This run uses the IHP SG13G2 PDK with a modified .lib file. The gates' delay, capacitance and power values were changed, so the results differ from those of the original IHP SG13G2. The other PDK files (.lef, .gds, wire RC) are unchanged.

## src/rtl/shift_div_pkg.sv

```systemverilog
// Shared definitions for the shift-and-subtract divider: FSM states,
// default operand width and the counter-width helper.
package shift_div_pkg;

  typedef enum logic {
    IDLE = 1'b0,
    RUN  = 1'b1
  } state_t;

  localparam int DIV_W = 8;

  // Number of bits needed to hold values 0..value-1, computed with plain
  // arithmetic so it can size ports and registers at elaboration.
  function automatic int clog2(input int value);
    int n;
    n = 0;
    for (int i = 0; i < 31; i++) begin
      if ((1 << n) < value) n++;
    end
    return n;
  endfunction

endpackage

```

## src/rtl/shift_sub_step.sv

```systemverilog
// One restoring-division iteration: shift the next dividend bit into the
// partial remainder, trial-subtract the divisor and keep the difference
// when it does not go negative.
module shift_sub_step #(
  parameter int W = 8
) (
  input  logic [W-1:0] r,
  input  logic         d_bit,
  input  logic [W-1:0] v,
  output logic [W-1:0] r_next,
  output logic         q_bit
);

  // The trial value carries one extra bit so the compare against the
  // divisor is exact; the partial remainder itself always stays below the
  // divisor, so W bits are enough to hold it between iterations.
  logic [W:0] trial;

  // Compare-and-subtract for the current quotient bit.
  always_comb begin
    // NOTE: every output gets a value on every path through this block,
    // otherwise synthesis infers a latch to hold the missing case.
    trial  = {r, d_bit};
    q_bit  = 1'b0;
    r_next = trial[W-1:0];
    if (trial >= {1'b0, v}) begin
      q_bit  = 1'b1;
      r_next = W'(trial - {1'b0, v});
    end
  end

endmodule

```

## src/rtl/shift_and_subtract_binary_divider.sv

```systemverilog
// Sequential unsigned restoring divider, one quotient bit per clock.
// A start strobe in IDLE captures the operands; W cycles later the
// registered quotient and remainder appear together with a done pulse.
// Optional build macro SHIFT_SUB_DIV_ZERO_CHECK_EN: a zero divisor
// finishes one cycle after accept and raises div_by_zero.
module shift_and_subtract_binary_divider
  import shift_div_pkg::*;
#(
  parameter int W = DIV_W
) (
  input  logic         clk,
  input  logic         rst,
  input  logic         start,
  input  logic [W-1:0] dividend,
  input  logic [W-1:0] divisor,
  output logic         busy,
  output logic         done,
  output logic [W-1:0] quotient,
  output logic [W-1:0] remainder,
  output logic         div_by_zero
);

  localparam int CNT_W = clog2(W + 1);
  localparam logic [CNT_W-1:0] LAST = CNT_W'(W - 1);

  state_t           state;
  logic [W-1:0]     d_q;     // dividend shifting out, quotient shifting in
  logic [W-1:0]     v_q;     // captured divisor
  logic [W-1:0]     r_q;     // partial remainder
  logic [CNT_W-1:0] cnt_q;   // iterations completed

  logic [W-1:0] r_next;
  logic         q_bit;
  logic [W-1:0] d_next;
  logic         take_zero;   // finish immediately on a zero divisor

  shift_sub_step #(.W(W)) u_step (
    .r      (r_q),
    .d_bit  (d_q[W-1]),
    .v      (v_q),
    .r_next (r_next),
    .q_bit  (q_bit)
  );

  assign d_next = {d_q[W-2:0], q_bit};

`ifdef SHIFT_SUB_DIV_ZERO_CHECK_EN
  logic zero_q;
  logic dz_q;

  assign take_zero   = zero_q;
  assign div_by_zero = dz_q;

  // Remember a zero divisor at accept and report it at completion.
  always_ff @(posedge clk or posedge rst) begin
    if (rst) begin
      zero_q <= 1'b0;
      dz_q   <= 1'b0;
    end else begin
      if (state == IDLE && start) zero_q <= (divisor == '0);
      if (state == RUN && (zero_q || cnt_q == LAST)) dz_q <= zero_q;
    end
  end
`else
  assign take_zero   = 1'b0;
  assign div_by_zero = 1'b0;
`endif

  // Control FSM, iteration datapath and registered results.
  always_ff @(posedge clk or posedge rst) begin
    // NOTE: sequential state uses non-blocking assignments so every
    // register samples the values from before this edge.
    if (rst) begin
      state     <= IDLE;
      d_q       <= '0;
      v_q       <= '0;
      r_q       <= '0;
      cnt_q     <= '0;
      busy      <= 1'b0;
      done      <= 1'b0;
      quotient  <= '0;
      remainder <= '0;
    end else begin
      done <= 1'b0;
      case (state)
        IDLE: begin
          if (start) begin
            d_q   <= dividend;
            v_q   <= divisor;
            r_q   <= '0;
            cnt_q <= '0;
            busy  <= 1'b1;
            state <= RUN;
          end
        end
        RUN: begin
          if (take_zero) begin
            // Dividing by zero: all-ones quotient, dividend as remainder.
            quotient  <= '1;
            remainder <= d_q;
            done      <= 1'b1;
            busy      <= 1'b0;
            state     <= IDLE;
          end else begin
            d_q   <= d_next;
            r_q   <= r_next;
            cnt_q <= cnt_q + 1'b1;
            if (cnt_q == LAST) begin
              quotient  <= d_next;
              remainder <= r_next;
              done      <= 1'b1;
              busy      <= 1'b0;
              state     <= IDLE;
            end
          end
        end
        default: state <= IDLE;
      endcase
    end
  end

endmodule

```

## config.mk

```make
export PLATFORM = ihp-sg13g2
export DESIGN_NAME = shift_and_subtract_binary_divider
export DESIGN_NICKNAME = d
export VERILOG_FILES = /design/src/rtl/shift_div_pkg.sv /design/src/rtl/shift_sub_step.sv /design/src/rtl/shift_and_subtract_binary_divider.sv
export SDC_FILE = /design/constraint.sdc
export NUM_CORES = 1
export LEC_CHECK = 0
export ABC_AREA = 1
export BUFFER_PORTS_ARGS = -buffer_cell sg13g2_buf_2
export CORE_UTILIZATION = 56
export CTS_CLUSTER_SIZE = 4
export DETAILED_ROUTE_END_ITERATION = 10
export GPL_TIMING_DRIVEN = 0
export LIB_FILES = /design/modified/sg13g2_stdcell_typ_1p20V_25C.lib
export PLACE_DENSITY = 0.92
export RECOVER_POWER = 100
export SLEW_MARGIN = 10
export SYNTH_ARGS = -nofsm -noshare
export SYNTH_HDL_FRONTEND = slang
export SYNTH_SLANG_ARGS = --single-unit
export TNS_END_PERCENT = 50
```

## constraint.sdc

```tcl
create_clock -name clk -period 5.2 [get_ports clk]
set_clock_uncertainty 0.1 [all_clocks]
set_input_delay 0.26 -clock clk [delete_from_list [all_inputs] [get_ports clk]]
set_output_delay 0.26 -clock clk [all_outputs]
set_load 0.005 [all_outputs]
```

## ihp-sg13g2_excerpts/config.mk

```make
# Some lines of ihp-sg13g2/config.mk
# A value set with ?= is a default, which the design's own settings replace.
export DONT_USE_CELLS += \
sg13g2_lgcp_1 \
sg13g2_sighold \
sg13g2_slgcp_1 \
sg13g2_dfrbp_2
export IO_PLACER_V ?= Metal2
export IO_PLACER_H ?= Metal3
export CORE_MARGIN ?= 17.5
export PLACE_DENSITY ?= 0.65
export MIN_ROUTING_LAYER    ?= Metal2
export MAX_ROUTING_LAYER    ?= Metal5
```

## ihp-sg13g2_excerpts/tech.lef

```lef
# Some lines of ihp-sg13g2/lef/sg13g2_tech.lef
LAYER Metal2
  TYPE ROUTING ;
  DIRECTION VERTICAL ;
  PITCH 0.48 ;
  WIDTH 0.20 ;
END Metal2
LAYER Metal3
  TYPE ROUTING ;
  DIRECTION HORIZONTAL ;
  PITCH 0.42 ;
  WIDTH 0.20 ;
END Metal3
LAYER Metal4
  TYPE ROUTING ;
  DIRECTION VERTICAL ;
  PITCH 0.48 ;
  WIDTH 0.20 ;
END Metal4
LAYER Metal5
  TYPE ROUTING ;
  DIRECTION HORIZONTAL ;
  PITCH 0.42 ;
  WIDTH 0.20 ;
END Metal5
# Some lines of ihp-sg13g2/lef/sg13g2_stdcell.lef
SITE CoreSite
  CLASS CORE ;
  SIZE 0.48 BY 3.78 ;
END CoreSite
```

## ihp-sg13g2_excerpts/setRC.tcl

```tcl
# Some lines of ihp-sg13g2/setRC.tcl
# Resistance in kohm and capacitance in pF, per um of wire. Final timing uses extracted values instead.
set_layer_rc -layer Metal2 -resistance 2.53519E-03 -capacitance 1.69121E-04
set_layer_rc -layer Metal3 -resistance 1.54329E-03 -capacitance 1.82832E-04
set_layer_rc -layer Metal4 -resistance 6.31424E-04 -capacitance 1.66454E-04
set_layer_rc -layer Metal5 -resistance 6.84051E-04 -capacitance 8.57431E-05
set_wire_rc -signal -resistance 2.07259E-03 -capacitance 1.73072E-04
set_wire_rc -clock -resistance 2.48603E-03 -capacitance 1.44812E-04
```

## ihp-sg13g2_excerpts/modified/cells.lib

```liberty
/* Modified .lib (not the original IHP SG13G2 values) */
/* An excerpt, not the whole library; the values are the modified ones that the flow read. Cells:
   for some kinds of gate, the type with the most instances after synthesis of run 1. Some cells of
   the worst setup path after synthesis of run 1 are included. Some of that path's arcs have their
   delay table, with only the index points near the path's slews and loads. Further tables are
   examples, with their first few index points only. Everything else is left out. */
/* /design/modified/sg13g2_stdcell_typ_1p20V_25C.lib (modified) */
library (sg13g2_stdcell_typ_1p20V_25C) {
  delay_model : table_lookup;
  capacitive_load_unit (1,pf);
  leakage_power_unit : "1pW";
  time_unit : "1ns";
  voltage_unit : "1V";
  nom_voltage : 1.2;
  power_lut_template (POWER_7x7ds1) {
    variable_1 : input_transition_time;
    variable_2 : total_output_net_capacitance;
  }
  lu_table_template (TIMING_DELAY_7x7ds1) {
    variable_1 : input_net_transition;
    variable_2 : total_output_net_capacitance;
  }
  power_lut_template (passive_POWER_7x1ds1) {
    variable_1 : input_transition_time;
  }
  cell (sg13g2_a21oi_1) {
    area : 9.072;
    cell_leakage_power : 108.753;
    pin (Y) {
      direction : "output";
      function : "!((A1*A2)+B1)";
      timing () {
        related_pin : "A1";
        timing_sense : negative_unate;
        timing_type : combinational;
        cell_rise (TIMING_DELAY_7x7ds1) {
          index_1 ("0.0186, 0.0966");
          index_2 ("0.001, 0.0234");
          values ( \
            "0.0520703, 0.19836", \
            "0.0806391, 0.23439" \
          );
        }
      }
    }
    pin (A1) {
      direction : "input";
      capacitance : 0.00295364;
    }
    pin (A2) {
      direction : "input";
      capacitance : 0.0029885;
    }
    pin (B1) {
      direction : "input";
      capacitance : 0.00282072;
    }
  }
  cell (sg13g2_buf_1) {
    area : 7.2576;
    cell_leakage_power : 154.444;
    pin (X) {
      direction : "output";
      function : "A";
    }
    pin (A) {
      direction : "input";
      capacitance : 0.00212759;
    }
  }
  cell (sg13g2_buf_8) {
    area : 23.5872;
    pin (X) {
      direction : "output";
      function : "A";
      timing () {
        related_pin : "A";
        timing_sense : positive_unate;
        timing_type : combinational;
        cell_rise (TIMING_DELAY_7x7ds1) {
          index_1 ("0.0966, 0.174");
          index_2 ("0.001, 0.1872");
          values ( \
            "0.100236, 0.179434", \
            "0.126555, 0.207854" \
          );
        }
      }
    }
    pin (A) {
      direction : "input";
      capacitance : 0.00805183;
    }
  }
  cell (sg13g2_dfrbpq_1) {
    area : 48.9888;
    cell_leakage_power : 413.518;
    pin (Q) {
      direction : "output";
      function : "IQ";
      timing () {
        related_pin : "CLK";
        timing_sense : non_unate;
        timing_type : rising_edge;
        cell_fall (TIMING_DELAY_7x7ds1) {
          index_1 ("0.0186, 0.0966");
          index_2 ("0.0234, 0.039");
          values ( \
            "0.173568, 0.202297", \
            "0.204888, 0.23373" \
          );
        }
      }
    }
    pin (CLK) {
      direction : "input";
      capacitance : 0.00393295;
      internal_power () {
        rise_power (passive_POWER_7x1ds1) {
          index_1 ("0.0186, 0.0966, 0.174");
          values ( \
            "0.00894791, 0.00863501, 0.00865639" \
          );
        }
      }
    }
    pin (D) {
      direction : "input";
      capacitance : 0.00201586;
    }
    pin (RESET_B) {
      direction : "input";
      capacitance : 0.00722306;
    }
    ff (IQ,IQN) {
      clear : "RESET_B'";
      clocked_on : "CLK";
      next_state : "D";
    }
  }
  cell (sg13g2_inv_1) {
    area : 5.4432;
    cell_leakage_power : 64.2633;
    pin (Y) {
      direction : "output";
      function : "!(A)";
    }
    pin (A) {
      direction : "input";
      capacitance : 0.00401443;
    }
  }
  cell (sg13g2_inv_4) {
    area : 10.8864;
    pin (Y) {
      direction : "output";
      function : "!(A)";
      timing () {
        related_pin : "A";
        timing_sense : negative_unate;
        timing_type : combinational;
        cell_rise (TIMING_DELAY_7x7ds1) {
          index_1 ("0.0186, 0.0966");
          index_2 ("0.001, 0.0936");
          values ( \
            "0.0228927, 0.115641", \
            "0.0425604, 0.173749" \
          );
        }
      }
    }
    pin (A) {
      direction : "input";
      capacitance : 0.0157095;
    }
  }
  cell (sg13g2_mux2_1) {
    area : 18.144;
    cell_leakage_power : 206.925;
    pin (X) {
      direction : "output";
      function : "(!S*A0)+(S*A1)";
      timing () {
        related_pin : "A0";
        timing_sense : positive_unate;
        timing_type : combinational;
        cell_rise (TIMING_DELAY_7x7ds1) {
          index_1 ("0.0186, 0.0966, 0.174");
          index_2 ("0.001, 0.0234");
          values ( \
            "0.0839835, 0.159055", \
            "0.121735, 0.19716", \
            "0.147425, 0.2238" \
          );
        }
      }
    }
    pin (A0) {
      direction : "input";
      capacitance : 0.00358691;
    }
    pin (A1) {
      direction : "input";
      capacitance : 0.00372115;
    }
    pin (S) {
      direction : "input";
      capacitance : 0.0065149;
    }
  }
  cell (sg13g2_nand2_1) {
    area : 7.2576;
    cell_leakage_power : 117.806;
    pin (Y) {
      direction : "output";
      function : "!(A*B)";
      internal_power () {
        related_pin : "B";
        rise_power (POWER_7x7ds1) {
          index_1 ("0.0186, 0.0966");
          index_2 ("0.001, 0.0234");
          values ( \
            "0.00111253, 0.00119667", \
            "0.00102552, 0.00111903" \
          );
        }
      }
    }
    pin (A) {
      direction : "input";
      capacitance : 0.00363627;
    }
    pin (B) {
      direction : "input";
      capacitance : 0.00375243;
    }
  }
  cell (sg13g2_nand2_2) {
    area : 10.8864;
    pin (Y) {
      direction : "output";
      function : "!(A*B)";
      timing () {
        related_pin : "A";
        timing_sense : negative_unate;
        timing_type : combinational;
        cell_fall (TIMING_DELAY_7x7ds1) {
          index_1 ("0.0186, 0.0966");
          index_2 ("0.001, 0.0468, 0.078");
          values ( \
            "0.0247055, 0.114353, 0.173537", \
            "0.0433111, 0.151198, 0.2111" \
          );
        }
      }
    }
    pin (A) {
      direction : "input";
      capacitance : 0.00704544;
    }
    pin (B) {
      direction : "input";
      capacitance : 0.00719854;
    }
  }
  cell (sg13g2_nor2_1) {
    area : 7.2576;
    cell_leakage_power : 65.5096;
    pin (Y) {
      direction : "output";
      function : "!(A+B)";
    }
    pin (A) {
      direction : "input";
      capacitance : 0.00285824;
    }
    pin (B) {
      direction : "input";
      capacitance : 0.00274392;
    }
  }
  cell (sg13g2_nor2b_2) {
    area : 12.7008;
    pin (Y) {
      direction : "output";
      function : "!(A+!B_N)";
      timing () {
        related_pin : "A";
        timing_sense : negative_unate;
        timing_type : combinational;
        cell_rise (TIMING_DELAY_7x7ds1) {
          index_1 ("0.0186, 0.0966");
          index_2 ("0.001, 0.0468, 0.078");
          values ( \
            "0.0227342, 0.123519, 0.190248", \
            "0.0379659, 0.14966, 0.216492" \
          );
        }
      }
    }
    pin (A) {
      direction : "input";
      capacitance : 0.00533135;
    }
    pin (B_N) {
      direction : "input";
      capacitance : 0.00251964;
    }
  }
  cell (sg13g2_o21ai_1) {
    area : 9.072;
    cell_leakage_power : 162.099;
    pin (Y) {
      direction : "output";
      function : "!((A1+A2)*B1)";
      timing () {
        related_pin : "A2";
        timing_sense : negative_unate;
        timing_type : combinational;
        cell_fall (TIMING_DELAY_7x7ds1) {
          index_1 ("0.0186, 0.0966");
          index_2 ("0.001, 0.0234, 0.039");
          values ( \
            "0.029885, 0.101591, 0.150374", \
            "0.0475499, 0.128243, 0.177655" \
          );
        }
      }
      internal_power () {
        related_pin : "B1";
        rise_power (POWER_7x7ds1) {
          index_1 ("0.0186, 0.0966, 0.174");
          index_2 ("0.001, 0.0234");
          values ( \
            "0.00146722, 0.00191215", \
            "0.00133435, 0.00170767", \
            "0.00146281, 0.00158234" \
          );
        }
      }
    }
    pin (A1) {
      direction : "input";
      capacitance : 0.00320297;
    }
    pin (A2) {
      direction : "input";
      capacitance : 0.00317357;
    }
    pin (B1) {
      direction : "input";
      capacitance : 0.00304915;
    }
  }
  cell (sg13g2_tielo) {
    area : 7.2576;
    cell_leakage_power : 49.7493;
    pin (L_LO) {
      direction : "output";
      function : "0";
    }
  }
  cell (sg13g2_xnor2_1) {
    area : 14.5152;
    cell_leakage_power : 163.604;
    pin (Y) {
      direction : "output";
      function : "!(A^B)";
      timing () {
        related_pin : "A";
        timing_sense : non_unate;
        timing_type : combinational;
        cell_rise (TIMING_DELAY_7x7ds1) {
          index_1 ("0.0186, 0.0966, 0.174");
          index_2 ("0.001, 0.0234");
          values ( \
            "0.0674512, 0.231155", \
            "0.101603, 0.271043", \
            "0.122819, 0.305495" \
          );
        }
      }
    }
    pin (A) {
      direction : "input";
      capacitance : 0.00674615;
    }
    pin (B) {
      direction : "input";
      capacitance : 0.00610597;
    }
  }
}
```

# results with the modified .lib
Word-level counts from Yosys, hierarchy flattened
Index checks and enable logic that the tools add are counted.
W data, S select, Z words.
{ "classes": {"n_addsub": 2, "n_lt_le_gt_ge": 1, "eq_ne": 3, "n_mux": 16, "bitwise": 1, "n_reduce_logical": 3} }
{ "ops": {"columns": ["cell", "n"], "rows": [
  ["$pmux W8 S2", 2],
  ["$mux W8", 3],
  ["$ge A9 B8 Y1", 1],
  ["$pmux W4 S2", 1],
  ["$sub A8 B8 Y8", 1],
  ["$mux W1", 7],
  ["$reduce_and A2 Y1", 3],
  ["$add A4 B1 Y4 const B", 1],
  ["$eq A4 B3 Y1 const B", 1],
  ["$mux W4", 1],
  ["$pmux W1 S2", 2],
  ["$ne A2 B1 Y1 const B", 1],
  ["$ne A2 B2 Y1 const B", 1],
  ["$not A1 Y1", 1]
]} }
{ "totals": {"reg_bits": 47, "input_bits": 19, "out_inout_bits": 19, "elab_cells": 35} }

Depth between registers and ports, before layout
Gate-level depths: netlist of run 1.
{ "depth": {"word_depth": 3, "ltp_mapped": 19, "ltp_nobuf": 19} }

By module
Synthesis of run 1 repeated with hierarchy kept, for this count alone.
{ "hier_totals": {"hier_cells": 281, "hier_area_um2": 4347.3} }
{ "modules_own_cells": {"columns": ["mod", "instances", "cells_per_inst", "area_per_inst_um2", "seq_area_each_um2"], "rows": [
  ["shift_and_subtract_binary_divider", 1, 213, 3659.6, 2302.5],
  ["shift_sub_step", 1, 68, 687.7, 0.0]
]} }

Worst setup path after synthesis of run 1
No wires, ideal clock.
{ "synth_timing": {"kind": "register to register", "startpoint": "register r_q[0]", "endpoint": "register r_q[5]", "setup_time_ns": 0.103, "arrival_time_ns": 1.022, "required_ns": 4.997, "slack_ns": 3.975, "path_stages_with_launch": 20, "path_buffers": 1, "synth_period_minus_slack_ns": 1.225, "cell_sequence": "dfrbpq_1 > inv_4 > nor2b_1 > nor2_2 > nor2b_1 > nor2b_2 > nor2b_1 > nor2b_2 > nor2b_2 > nor2b_2 > nor2b_1 > nor2b_2 > nor2b_2 > nor3_2 > nor3_2 > nor2b_2 > buf_8 > nand2_2 > o21ai_1 > o21ai_1"} }
{ "synth_between": {"elab_chain_cells": 3, "elab_cells_between_ends": 4, "classes_between": "1 x add/sub; 1 x order compare; 2 x mux"} }
{ "synth_lines": {"columns": ["item", "line", "text"], "rows": [
  ["from (decl)", "shift_and_subtract_binary_divider.sv:29", "logic [W-1:0] r_q;"],
  ["from (signal assigned)", "shift_and_subtract_binary_divider.sv:106", "r_q <= r_next;"],
  ["$sub A8 B8 Y8 or $ge A9 B8 Y1 (tied branches)", "shift_sub_step.sv:28, shift_sub_step.sv:26", null],
  ["$mux W8 *", "shift_sub_step.sv:26", "if (trial >= {1'b0, v}) begin"],
  ["$pmux W8 S2 *", "shift_and_subtract_binary_divider.sv:85", "case (state)"]
]} }
Every way passes the cells marked *; elsewhere a longest branch is shown, timed or not.
A chain may end at the register's enable or synchronous reset.

Final worst setup path of run 1
{ "layout_timing": {"startpoint": "register r_q[0]", "endpoint": "register r_q[1]"} }
Same word-level chain as after synthesis.

Use of the excerpt's cells after synthesis of run 1
{ "synth_cell_usage": {"columns": ["lib_cell", "n", "area_um2"], "rows": [
  ["dfrbpq_1", 47, 2302.5],
  ["nand2_1", 45, 326.6],
  ["o21ai_1", 27, 244.9],
  ["nor2_1", 21, 152.4],
  ["mux2_1", 11, 199.6],
  ["inv_1", 11, 59.9],
  ["xnor2_1", 10, 145.2],
  ["nor2b_2", 7, 88.9],
  ["a21oi_1", 6, 54.4],
  ["buf_1", 6, 43.5],
  ["nand2_2", 2, 21.8],
  ["buf_8", 1, 23.6],
  ["inv_4", 1, 10.9],
  ["tielo", 1, 7.3],
  ["other types (11)", 32, 317.4],
  ["all cells", 228, 3998.9]
]} }

Slew, load and delay along the worst setup path after synthesis of run 1
No wires, ideal clock.
{ "synth_launch": {"kind": "register to register", "launch_clock_arrival_ns": 0.0000} }
{ "synth_arcs": {"columns": ["lib_cell", "arc", "edge_in_out", "input_slew_ns", "fanout", "output_load_pF", "arc_delay_ns", "t_out_ns"], "rows": [
  ["dfrbpq_1", "CLK to Q", "rise to fall", 0.0000, 4, 0.0254, 0.1697, 0.1697],
  ["inv_4", "A to Y", "fall to rise", 0.0702, 2, 0.0103, 0.0478, 0.2175],
  ["nor2b_1", "A to Y", "rise to fall", 0.0376, 1, 0.0051, 0.0279, 0.2454],
  ["nor2_2", "B to Y", "fall to rise", 0.0226, 2, 0.0090, 0.0419, 0.2873],
  ["nor2b_1", "A to Y", "rise to fall", 0.0408, 1, 0.0052, 0.0288, 0.3161],
  ["nor2b_2", "A to Y", "fall to rise", 0.0228, 2, 0.0090, 0.0411, 0.3572],
  ["nor2b_1", "A to Y", "rise to fall", 0.0412, 1, 0.0052, 0.0289, 0.3861],
  ["nor2b_2", "A to Y", "fall to rise", 0.0237, 2, 0.0116, 0.0472, 0.4334],
  ["nor2b_2", "A to Y", "rise to fall", 0.0490, 1, 0.0052, 0.0249, 0.4583],
  ["nor2b_2", "A to Y", "fall to rise", 0.0206, 2, 0.0090, 0.0407, 0.4989],
  ["nor2b_1", "A to Y", "rise to fall", 0.0412, 1, 0.0052, 0.0289, 0.5278],
  ["nor2b_2", "A to Y", "fall to rise", 0.0237, 2, 0.0116, 0.0472, 0.5751],
  ["nor2b_2", "A to Y", "rise to fall", 0.0490, 2, 0.0078, 0.0277, 0.6028],
  ["nor3_2", "C to Y", "fall to rise", 0.0224, 2, 0.0088, 0.0611, 0.6638],
  ["nor3_2", "C to Y", "rise to fall", 0.0682, 2, 0.0079, 0.0340, 0.6978],
  ["nor2b_2", "A to Y", "fall to rise", 0.0275, 7, 0.0294, 0.0877, 0.7855],
  ["buf_8", "A to X", "rise to rise", 0.1017, 10, 0.0408, 0.1189, 0.9044],
  ["nand2_2", "A to Y", "rise to fall", 0.0396, 1, 0.0030, 0.0338, 0.9382],
  ["o21ai_1", "B1 to Y", "fall to rise", 0.0243, 2, 0.0067, 0.0365, 0.9747],
  ["o21ai_1", "A2 to Y", "rise to fall", 0.0805, 1, 0.0020, 0.0475, 1.0222]
]} }
{ "synth_capture": {"arrival_time_ns": 1.0222, "required_ns": 4.9974, "slack_ns": 3.9752} }

# results with the modified .lib
==> results.md, run 1 <==
- Power Total: 1.33 mW
- Worst path bufs/invs: 3
- Worst-Margin Slew: 0.327 ns
- Crit path max-delay family: simple AND/OR/NAND/NOR gates
- Post-CTS Resized: 0
- Hold Vio Cnt, Final: 0
- H-tree depth: 3
- Post-layout min period: roughly 2.1 ns
- Synth top area cells: dfrbpq_1 (58%), nand2_1 (8.2%), o21ai_1 (6.1%)
- Reg2Reg Launch Point: r_q[0]
- Max-fanout violation count: 0
- PD cells: 297 nW/um^2
- Hold Crit Class: primary input to register
- Root buffer cell: buf_4
- Most used cell, CP: nor2b_1
- Simple-gate share of the synthesized area: 0.212
- TritonCTS clock tree: built
- Tapcell Cnt: 0
- Die height: 120 um
- # fillers: 336
- R2R depth: 19
- # Post-CTS Setup Buffers: 0
- Post-detail-place hpwl: 5670 um
- Post-Syn Instances: around 230
- VDD IR max: around 1.7 mV
- Final antenna-violating net count: 0
- Final Cycle Share: 0.404
- First-pass GRT wire length: between 10000 and 15000 um
- Relative slew margins: 0.870
- Commonest non-fill, non-tap cells in the layout: dfrbpq_1 (47), nand2_1 (45), buf_1 (44)
- DR WL/cell: around 25 um
- Number of global-route vias before repair: 1790
- Final worst setup slack: 3.10 ns
- # diodes: 0
- Worst path depth: 19
- Initial antenna violation count: 0
- Netlist cell types: 25
- Drt initial violations: 152
- Fin nets: between 300 and 400
- Clock Latency Late Sink: 0.25 ns
- Vias per inst: roughly 6
- Worst Path Arrival: between 2 and 2.5 ns
- Core area: about 6700 um^2
- Via count: ~1700
- Avg Synthesized Cell Area: 17.5 um^2
- Combinational family with the most area after synthesis: simple AND/OR/NAND/NOR gates
- Area grow syn2layout: 12.2%
- Slowest stage delay, CP: around 0.26 ns
- CP Capture Point: r_q[1]
- Initial Utilization: 0.600
- FF-to-FF End: r_q[1]
- Layout cell share with drive strength beyond 1: 0.107
- DR pass1 iterations: 4
- Mapped cell area: ~4000 um^2
- Worst-path clk slew: approximately 0.050 ns
- Worst path slowest cell: buf_1
- Routed WL: approximately 7400 um
- Largest net degree at the start of global routing: 9
- I/O pin count: 38
- All-Layer GR Usage: 0.0760
- DP Worst Slack: approximately 3.6 ns
- Synthesized Nets: about 250
- Final setup fails: 0
- CTS sink cnt: 47
- GRT overflow: 0
- Die X: 120 um
- CP Launch Point: r_q[0]
- Startpoint Class: register
- Row count: 21
- Worst setup EP type: register
- Fin Setup TNS: 0 ns
- Max Fclk: about 0.48 GHz
- Mux contribution to synthesized area: 0.0499
- RSZ-0062 raised after global routing: false
- Count of warnings emitted by yosys: 1
- Final Wtd Congestion: between 0.4 and 0.5
- TritonCTS buffer count: 9
- Hold Buf Count CTS: 0
- Yosys reg bits: between 40 and 50
- Final slew viol count: 0
- Hold WS: ~0.074 ns
- Number of maximum-capacitance violations: 0
- Compound-Gate Fraction of Synth Area: 0.0835
- Area share of the largest cell type after synthesis: 0.576
- I/O Buffers: 36
- Total Die Area: about 14000 um^2
- Required @ worst endpoint: between 5 and 6 ns
- Max Buffers Root-to-Sink: 2
- Yosys top cell by area: dfrbpq_1
- Status: finished, final reports clean
- Most common cell after layout, fill and taps aside: dfrbpq_1
- Worst reg2reg setup slack: 3.10 ns
- CP Class: register to register
- Crit path cell chain: inv_1 -> nor2b_1 -> nor2_1 -> nor2b_1 -> nor2b_1 -> nor2b_1 -> nor2b_1 -> nor2b_2 -> nor2b_1 -> nor2b_1 -> nor2b_1 -> nor2b_1 -> nor3_1 -> nor3_1 -> nor2b_1 -> buf_1 -> buf_1 -> o21ai_1 -> o21ai_1
- DR DRC count: 0
- Static Leakage: about 150 nW
- CP max FO: 8
- XOR/XNOR Fraction of Synth Area: 0.0363
- Seq/Total Area, Yosys: 0.576
through the flow:
stage               std cells  area, um^2   util
floorplan                 228        4000      -
global placement          264        4330  0.649
detailed placement        281        4450  0.667
CTS                       291        4580  0.688
global route              291        4490  0.673
finish                    291        4490  0.673
worst reg2reg max path, delay by kind of cell (launching register included):
family | cells | stage delay, ns
buffers and inverters | 3 | 0.54
AO/OA/AOI/OAI | 2 | 0.22
flip-flops | 1 | 0.17
AND/OR/NAND/NOR | 14 | 0.98
flip-flops by register name, summed over array words and instances (netlist names):
| signal | cells |
|---|---|
| quotient | 8 |
| d_q | 8 |
| busy | 1 |
| v_q | 8 |
| cnt_q | 4 |
| remainder | 8 |
| done | 1 |
| r_q | 8 |
| state | 1 |
worst min-delay path by stage:
| stage | startpoint | to | slack (ns) | depth (start not counted) |
|---|---|---|---|---|
| floorplan | cnt_q[0] | cnt_q[0] | 0.13 | 1 |
| global placement | remainder[5] | remainder[5] | 0.13 | 2 |
| detailed placement | remainder[3] | remainder[3] | 0.13 | 2 |
| CTS | divisor[5] | v_q[5] | 0.06 | 3 |
| global route | divisor[5] | v_q[5] | 0.05 | 3 |
| finish | divisor[0] | v_q[0] | 0.07 | 3 |
cell usage after synthesis:
| library cell | count |
|---|---|
| dfrbpq_1 | 47 |
| nand2_1 | 45 |
| o21ai_1 | 27 |
| nor2_1 | 21 |
| inv_1 | 11 |
| mux2_1 | 11 |
| xnor2_1 | 10 |
| nand2b_1 | 7 |
| nand3_1 | 7 |
| nor2b_1 | 7 |
| nor2b_2 | 7 |
| a21oi_1 | 6 |
| buf_1 | 6 |
| a22oi_1 | 2 |
| buf_2 | 2 |
| nand2_2 | 2 |
| nor3_2 | 2 |
| a21o_1 | 1 |
| buf_8 | 1 |
| inv_2 | 1 |
| inv_4 | 1 |
| nand2b_2 | 1 |
| nor2_2 | 1 |
| nor3_1 | 1 |
| tielo | 1 |
cells by family after synthesis:
logic type | count (synthesis)
buf+inv | 22
other cells | 1
flops | 47
xor+xnor | 10
compound gates | 36
mux | 11
simple gates | 101
report_power, final:
part / switching, mW / total [mW] / internal [mW]
Sequential: 0.0844 / 0.689 / 0.604
Combinational: 0.319 / 0.507 / 0.188
Clock: 0.0885 / 0.136 / 0.0476
area by class of cell:
cell class / instances / area, um^2 / area share
tie cells: 1 / 7.26 / 0.00162
clock buffers: 9 / 131 / 0.0291
repair buffers: 53 / 417 / 0.0930
clock inverters: 1 / 5.44 / 0.00121
plain buffers: 9 / 65.3 / 0.0146
multi-input cells: 158 / 1490 / 0.331
inverters: 13 / 70.8 / 0.0158
flip-flops and latches: 47 / 2300 / 0.513
routing by layer:
layer | global-route usage | wire length [um] | share of wire | vias to the layer above
Metal1 | - | - | - | 901
Metal2 | 0.207 | 3980 | 0.54 | 763
Metal3 | 0.109 | 2980 | 0.40 | 74
Metal4 | 0 | 454 | 0.061 | 0
Metal5 | 0 | 0 | 0 | -
Note: power is estimated with default switching activity, not from simulation.
==> run 2, diff against run 1 <==
Settings changed: ABC_AREA 1 to 0, CORE_UTILIZATION 56 to 52, PLACE_DENSITY 0.92 to 0.89.
Clock period 5.2 ns to 1.8 ns, I/O delays scaled along.
# results with the modified .lib
==> run 2 against run 1 <==
- die area rose by 16%
- utilization down 2.0 points
- cell area up 23%
- global-route usage is 0.41 points higher
- area after synthesis up 14%
- power rose to 3.5 times the previous value
- critical path type unchanged
- critical endpoint is now r_q[4]
- largest cell class unchanged
- largest power group is now combinational cells
==> results.md, run 2 <==
- Status: finished, final reports clean
- XOR/XNOR Fraction of Synth Area: 0.0318
- Worst path slowest cell: xnor2_1
- GRT overflow: 0
- Number of maximum-capacitance violations: 0
- Slowest stage delay, CP: 0.23 ns
- Hold WS: around 0.068 ns
- Row count: 24
- VDD IR max: ~11 mV
- DP Cell Count: between 300 and 400
- Hold Crit Class: primary input to register
- Yosys reg bits: 47
- Max-fanout violation count: 0
- Seq/Total Area, Yosys: 0.504
- Non-Filler Instances: 358
- Avg Synthesized Cell Area: 17.1 um^2
- Synth top area cells: dfrbpq_1 (50%), mux2_1 (9.1%), o21ai_1 (4.4%)
- Combinational family with the most area after synthesis: simple AND/OR/NAND/NOR gates
- Initial Utilization: 0.541
- RSZ-0062 raised after global routing: true
- Tapcell Cnt: 0
- Via count: roughly 2400
- Metal2 wire length: 4710 um
- # diodes: 0
- Post-detail-place hpwl: ~6900 um
- CP max FO: 8
- DR DRC count: 0
- CTS sink cnt: 47
- Vias per inst: around 6.6
- PD cells: roughly 840 nW/um^2
- All-Layer GR Usage: 0.0802
- Area grow syn2layout: 20.8%
- Clock Latency Late Sink: 0.25 ns
- Initial antenna violation count: 0
- Mux contribution to synthesized area: 0.0914
- Core area: ~8400 um^2
- Worst path bufs/invs: 4
- Post-route cell area: roughly 5500 um^2
- Crit path max-delay family: buffers and inverters
- Final slew viol count: 0
- Most common cell after layout, fill and taps aside: buf_1
- Hold Vio Cnt, Final: 0
- First-pass GRT wire length: approximately 15000 um
- Metal4 wire length: 995 um
- TritonCTS clock tree: built
- Synthesized Nets: between 200 and 300
- Max Buffers Root-to-Sink: 2
- Drt initial violations: approximately 190
- Die height: 129 um
- Count of warnings emitted by yosys: 1
- DR pass1 iterations: 4
- Dpl cell area: 5030 um^2
- Routed WL: between 9000 and 10000 um
- Top cells by count, synth: dfrbpq_1 (47), mux2_1 (23), o21ai_1 (22), nand2_1 (17)
- Startpoint Class: register
- Layout cell share with drive strength beyond 1: 0.128
- Area share of the largest cell type after synthesis: 0.504
- Commonest non-fill, non-tap cells in the layout: buf_1 (56), dfrbpq_1 (44), mux2_1 (23)
- Root buffer cell: buf_4
- Mapped cell area: around 4600 um^2
- Yosys top cell by area: dfrbpq_1
- Largest net degree at the start of global routing: 9
- Die X: around 130 um
- Number of global-route vias before repair: between 2000 and 2500
- Final Wtd Congestion: about 0.47
- Most common cell in the netlist: dfrbpq_1
- Post-Syn Instances: ~270
- H-tree depth: 3
- Crit path cell chain: buf_2 -> buf_2 -> nor2b_2 -> o21ai_1 -> nor4_1 -> a221oi_1 -> buf_4 -> buf_8 -> a22oi_1 -> xnor2_1 -> mux2_1
- DR WL/cell: roughly 27 um
- Compound-Gate Fraction of Synth Area: 0.132
- DP Worst Slack: -0.126 ns
- Relative slew margins: 0.875
- CP Class: register to register
- Final Cycle Share: 0.990
- TritonCTS buffer count: 9
- Final setup fails: 0
- Post-layout min period: 1.78 ns
- Total Die Area: ~17000 um^2
- Commonest register cell after synthesis: dfrbpq_1
- Simple-gate share of the synthesized area: 0.199
- Fin nets: ~380
- Worst-Margin Slew: ~0.31 ns
- Netlist cell types: 30
- Final worst setup slack: approximately 0.017 ns
- Worst-path clk slew: 0.06 ns
- Metal3 wire length: about 4000 um
- Static Leakage: slightly above 200 nW
- Required @ worst endpoint: roughly 1.9 ns
- Worst Path Arrival: roughly 1.8 ns
- Most used cell, CP: buf_2
- Max Fclk: between 0.5 and 0.6 GHz
- Final antenna-violating net count: 0
- I/O Buffers: 35
- Worst setup EP type: register
- I/O pin count: 38
==> run 2: cell count changes in the layout (fill, tap and decap cells not counted), sizes merged, moves of 5 or more <==
cell / change
nand2: -30
buf: +18
dlygate4sd3: +16
and2: +14
mux2: +12
a21oi: +11
a22oi: +8
nor2: -8
nand4: +7
a221oi: +6
xnor2: -6
xor2: +6
o21ai: -5
==> run 2: layout make-up <==
class | instances | area (um^2)
fillers | 403 | 2930
repair buffers | 81 | 789
tie cells | 1 | 7.26
multi-input cells | 193 | 2090
clock inverters | 1 | 5.44
flip-flops and latches | 47 | 2310
plain buffers | 15 | 122
clock buffers | 9 | 131
inverters | 11 | 67.1
==> run 2: what timing repair did <==
action	CTS	global route
pin swaps	2	6
setup buffers	2	8
hold buffers	14	2
setup endpoints to repair	12	11
gates resized for setup	3	9
hold endpoints to repair	14	2
==> run 2: logic make-up after synthesis <==
| kind of cell | after synthesis |
|---|---|
| other | 1 |
| buffers and inverters | 26 |
| AOI/OAI and AO/OA | 58 |
| muxes | 23 |
| DFF | 47 |
| xor gates and xnor gates | 10 |
| and+or+nand+nor | 102 |
==> run 2: metrics by stage <==
step	util	power [mW]	setup TNS, ns
finish	0.653	4.64	0
global route	0.653	4.95	-0.431
CTS	0.641	4.49	0
detailed placement	0.596	4.05	-0.907
global placement	0.578	3.89	0
floorplan	-	3.46	0
==> run 2: metal layers <==
| metal | track usage | up-vias | part of all wire |
|---|---|---|---|
| Metal1 | - | 1155 | - |
| Metal2 | 0.207 | 1053 | 0.49 |
| Metal3 | 0.117 | 168 | 0.41 |
| Metal4 | 0.00808 | 3 | 0.10 |
| Metal5 | 0 | - | 0.0012 |
==> run 2: power breakdown <==
part	switching, mW	total (mW)	internal (mW)
Combinational	1.29	2.20	0.913
Sequential	0.274	2.04	1.76
Clock	0.260	0.398	0.138
Total	1.82	4.64	2.81
==> run 2: path summary, 6_finish.rpt <==
kind                         startpoint      endpoint  slack, ns  cells after the start
max                              r_q[5]        r_q[4]       0.02                     11
max in group asynchronous           rst   quotient[3]       0.73                      5
max reg2reg                      r_q[5]        r_q[4]       0.02                     11
min                               start         state       0.07                      3
min reg2reg                remainder[7]  remainder[7]       0.16                      2
min in group asynchronous           rst        v_q[4]       0.11                      3
==> run 2: worst reg2reg max path, stage delays in order, from the launching register on <==
cell	delay [ns]
dfrbpq_1	0.16
buf_2	0.09
buf_2	0.13
nor2b_2	0.14
o21ai_1	0.10
nor4_1	0.13
a221oi_1	0.13
buf_4	0.12
buf_8	0.08
a22oi_1	0.11
xnor2_1	0.23
mux2_1	0.17
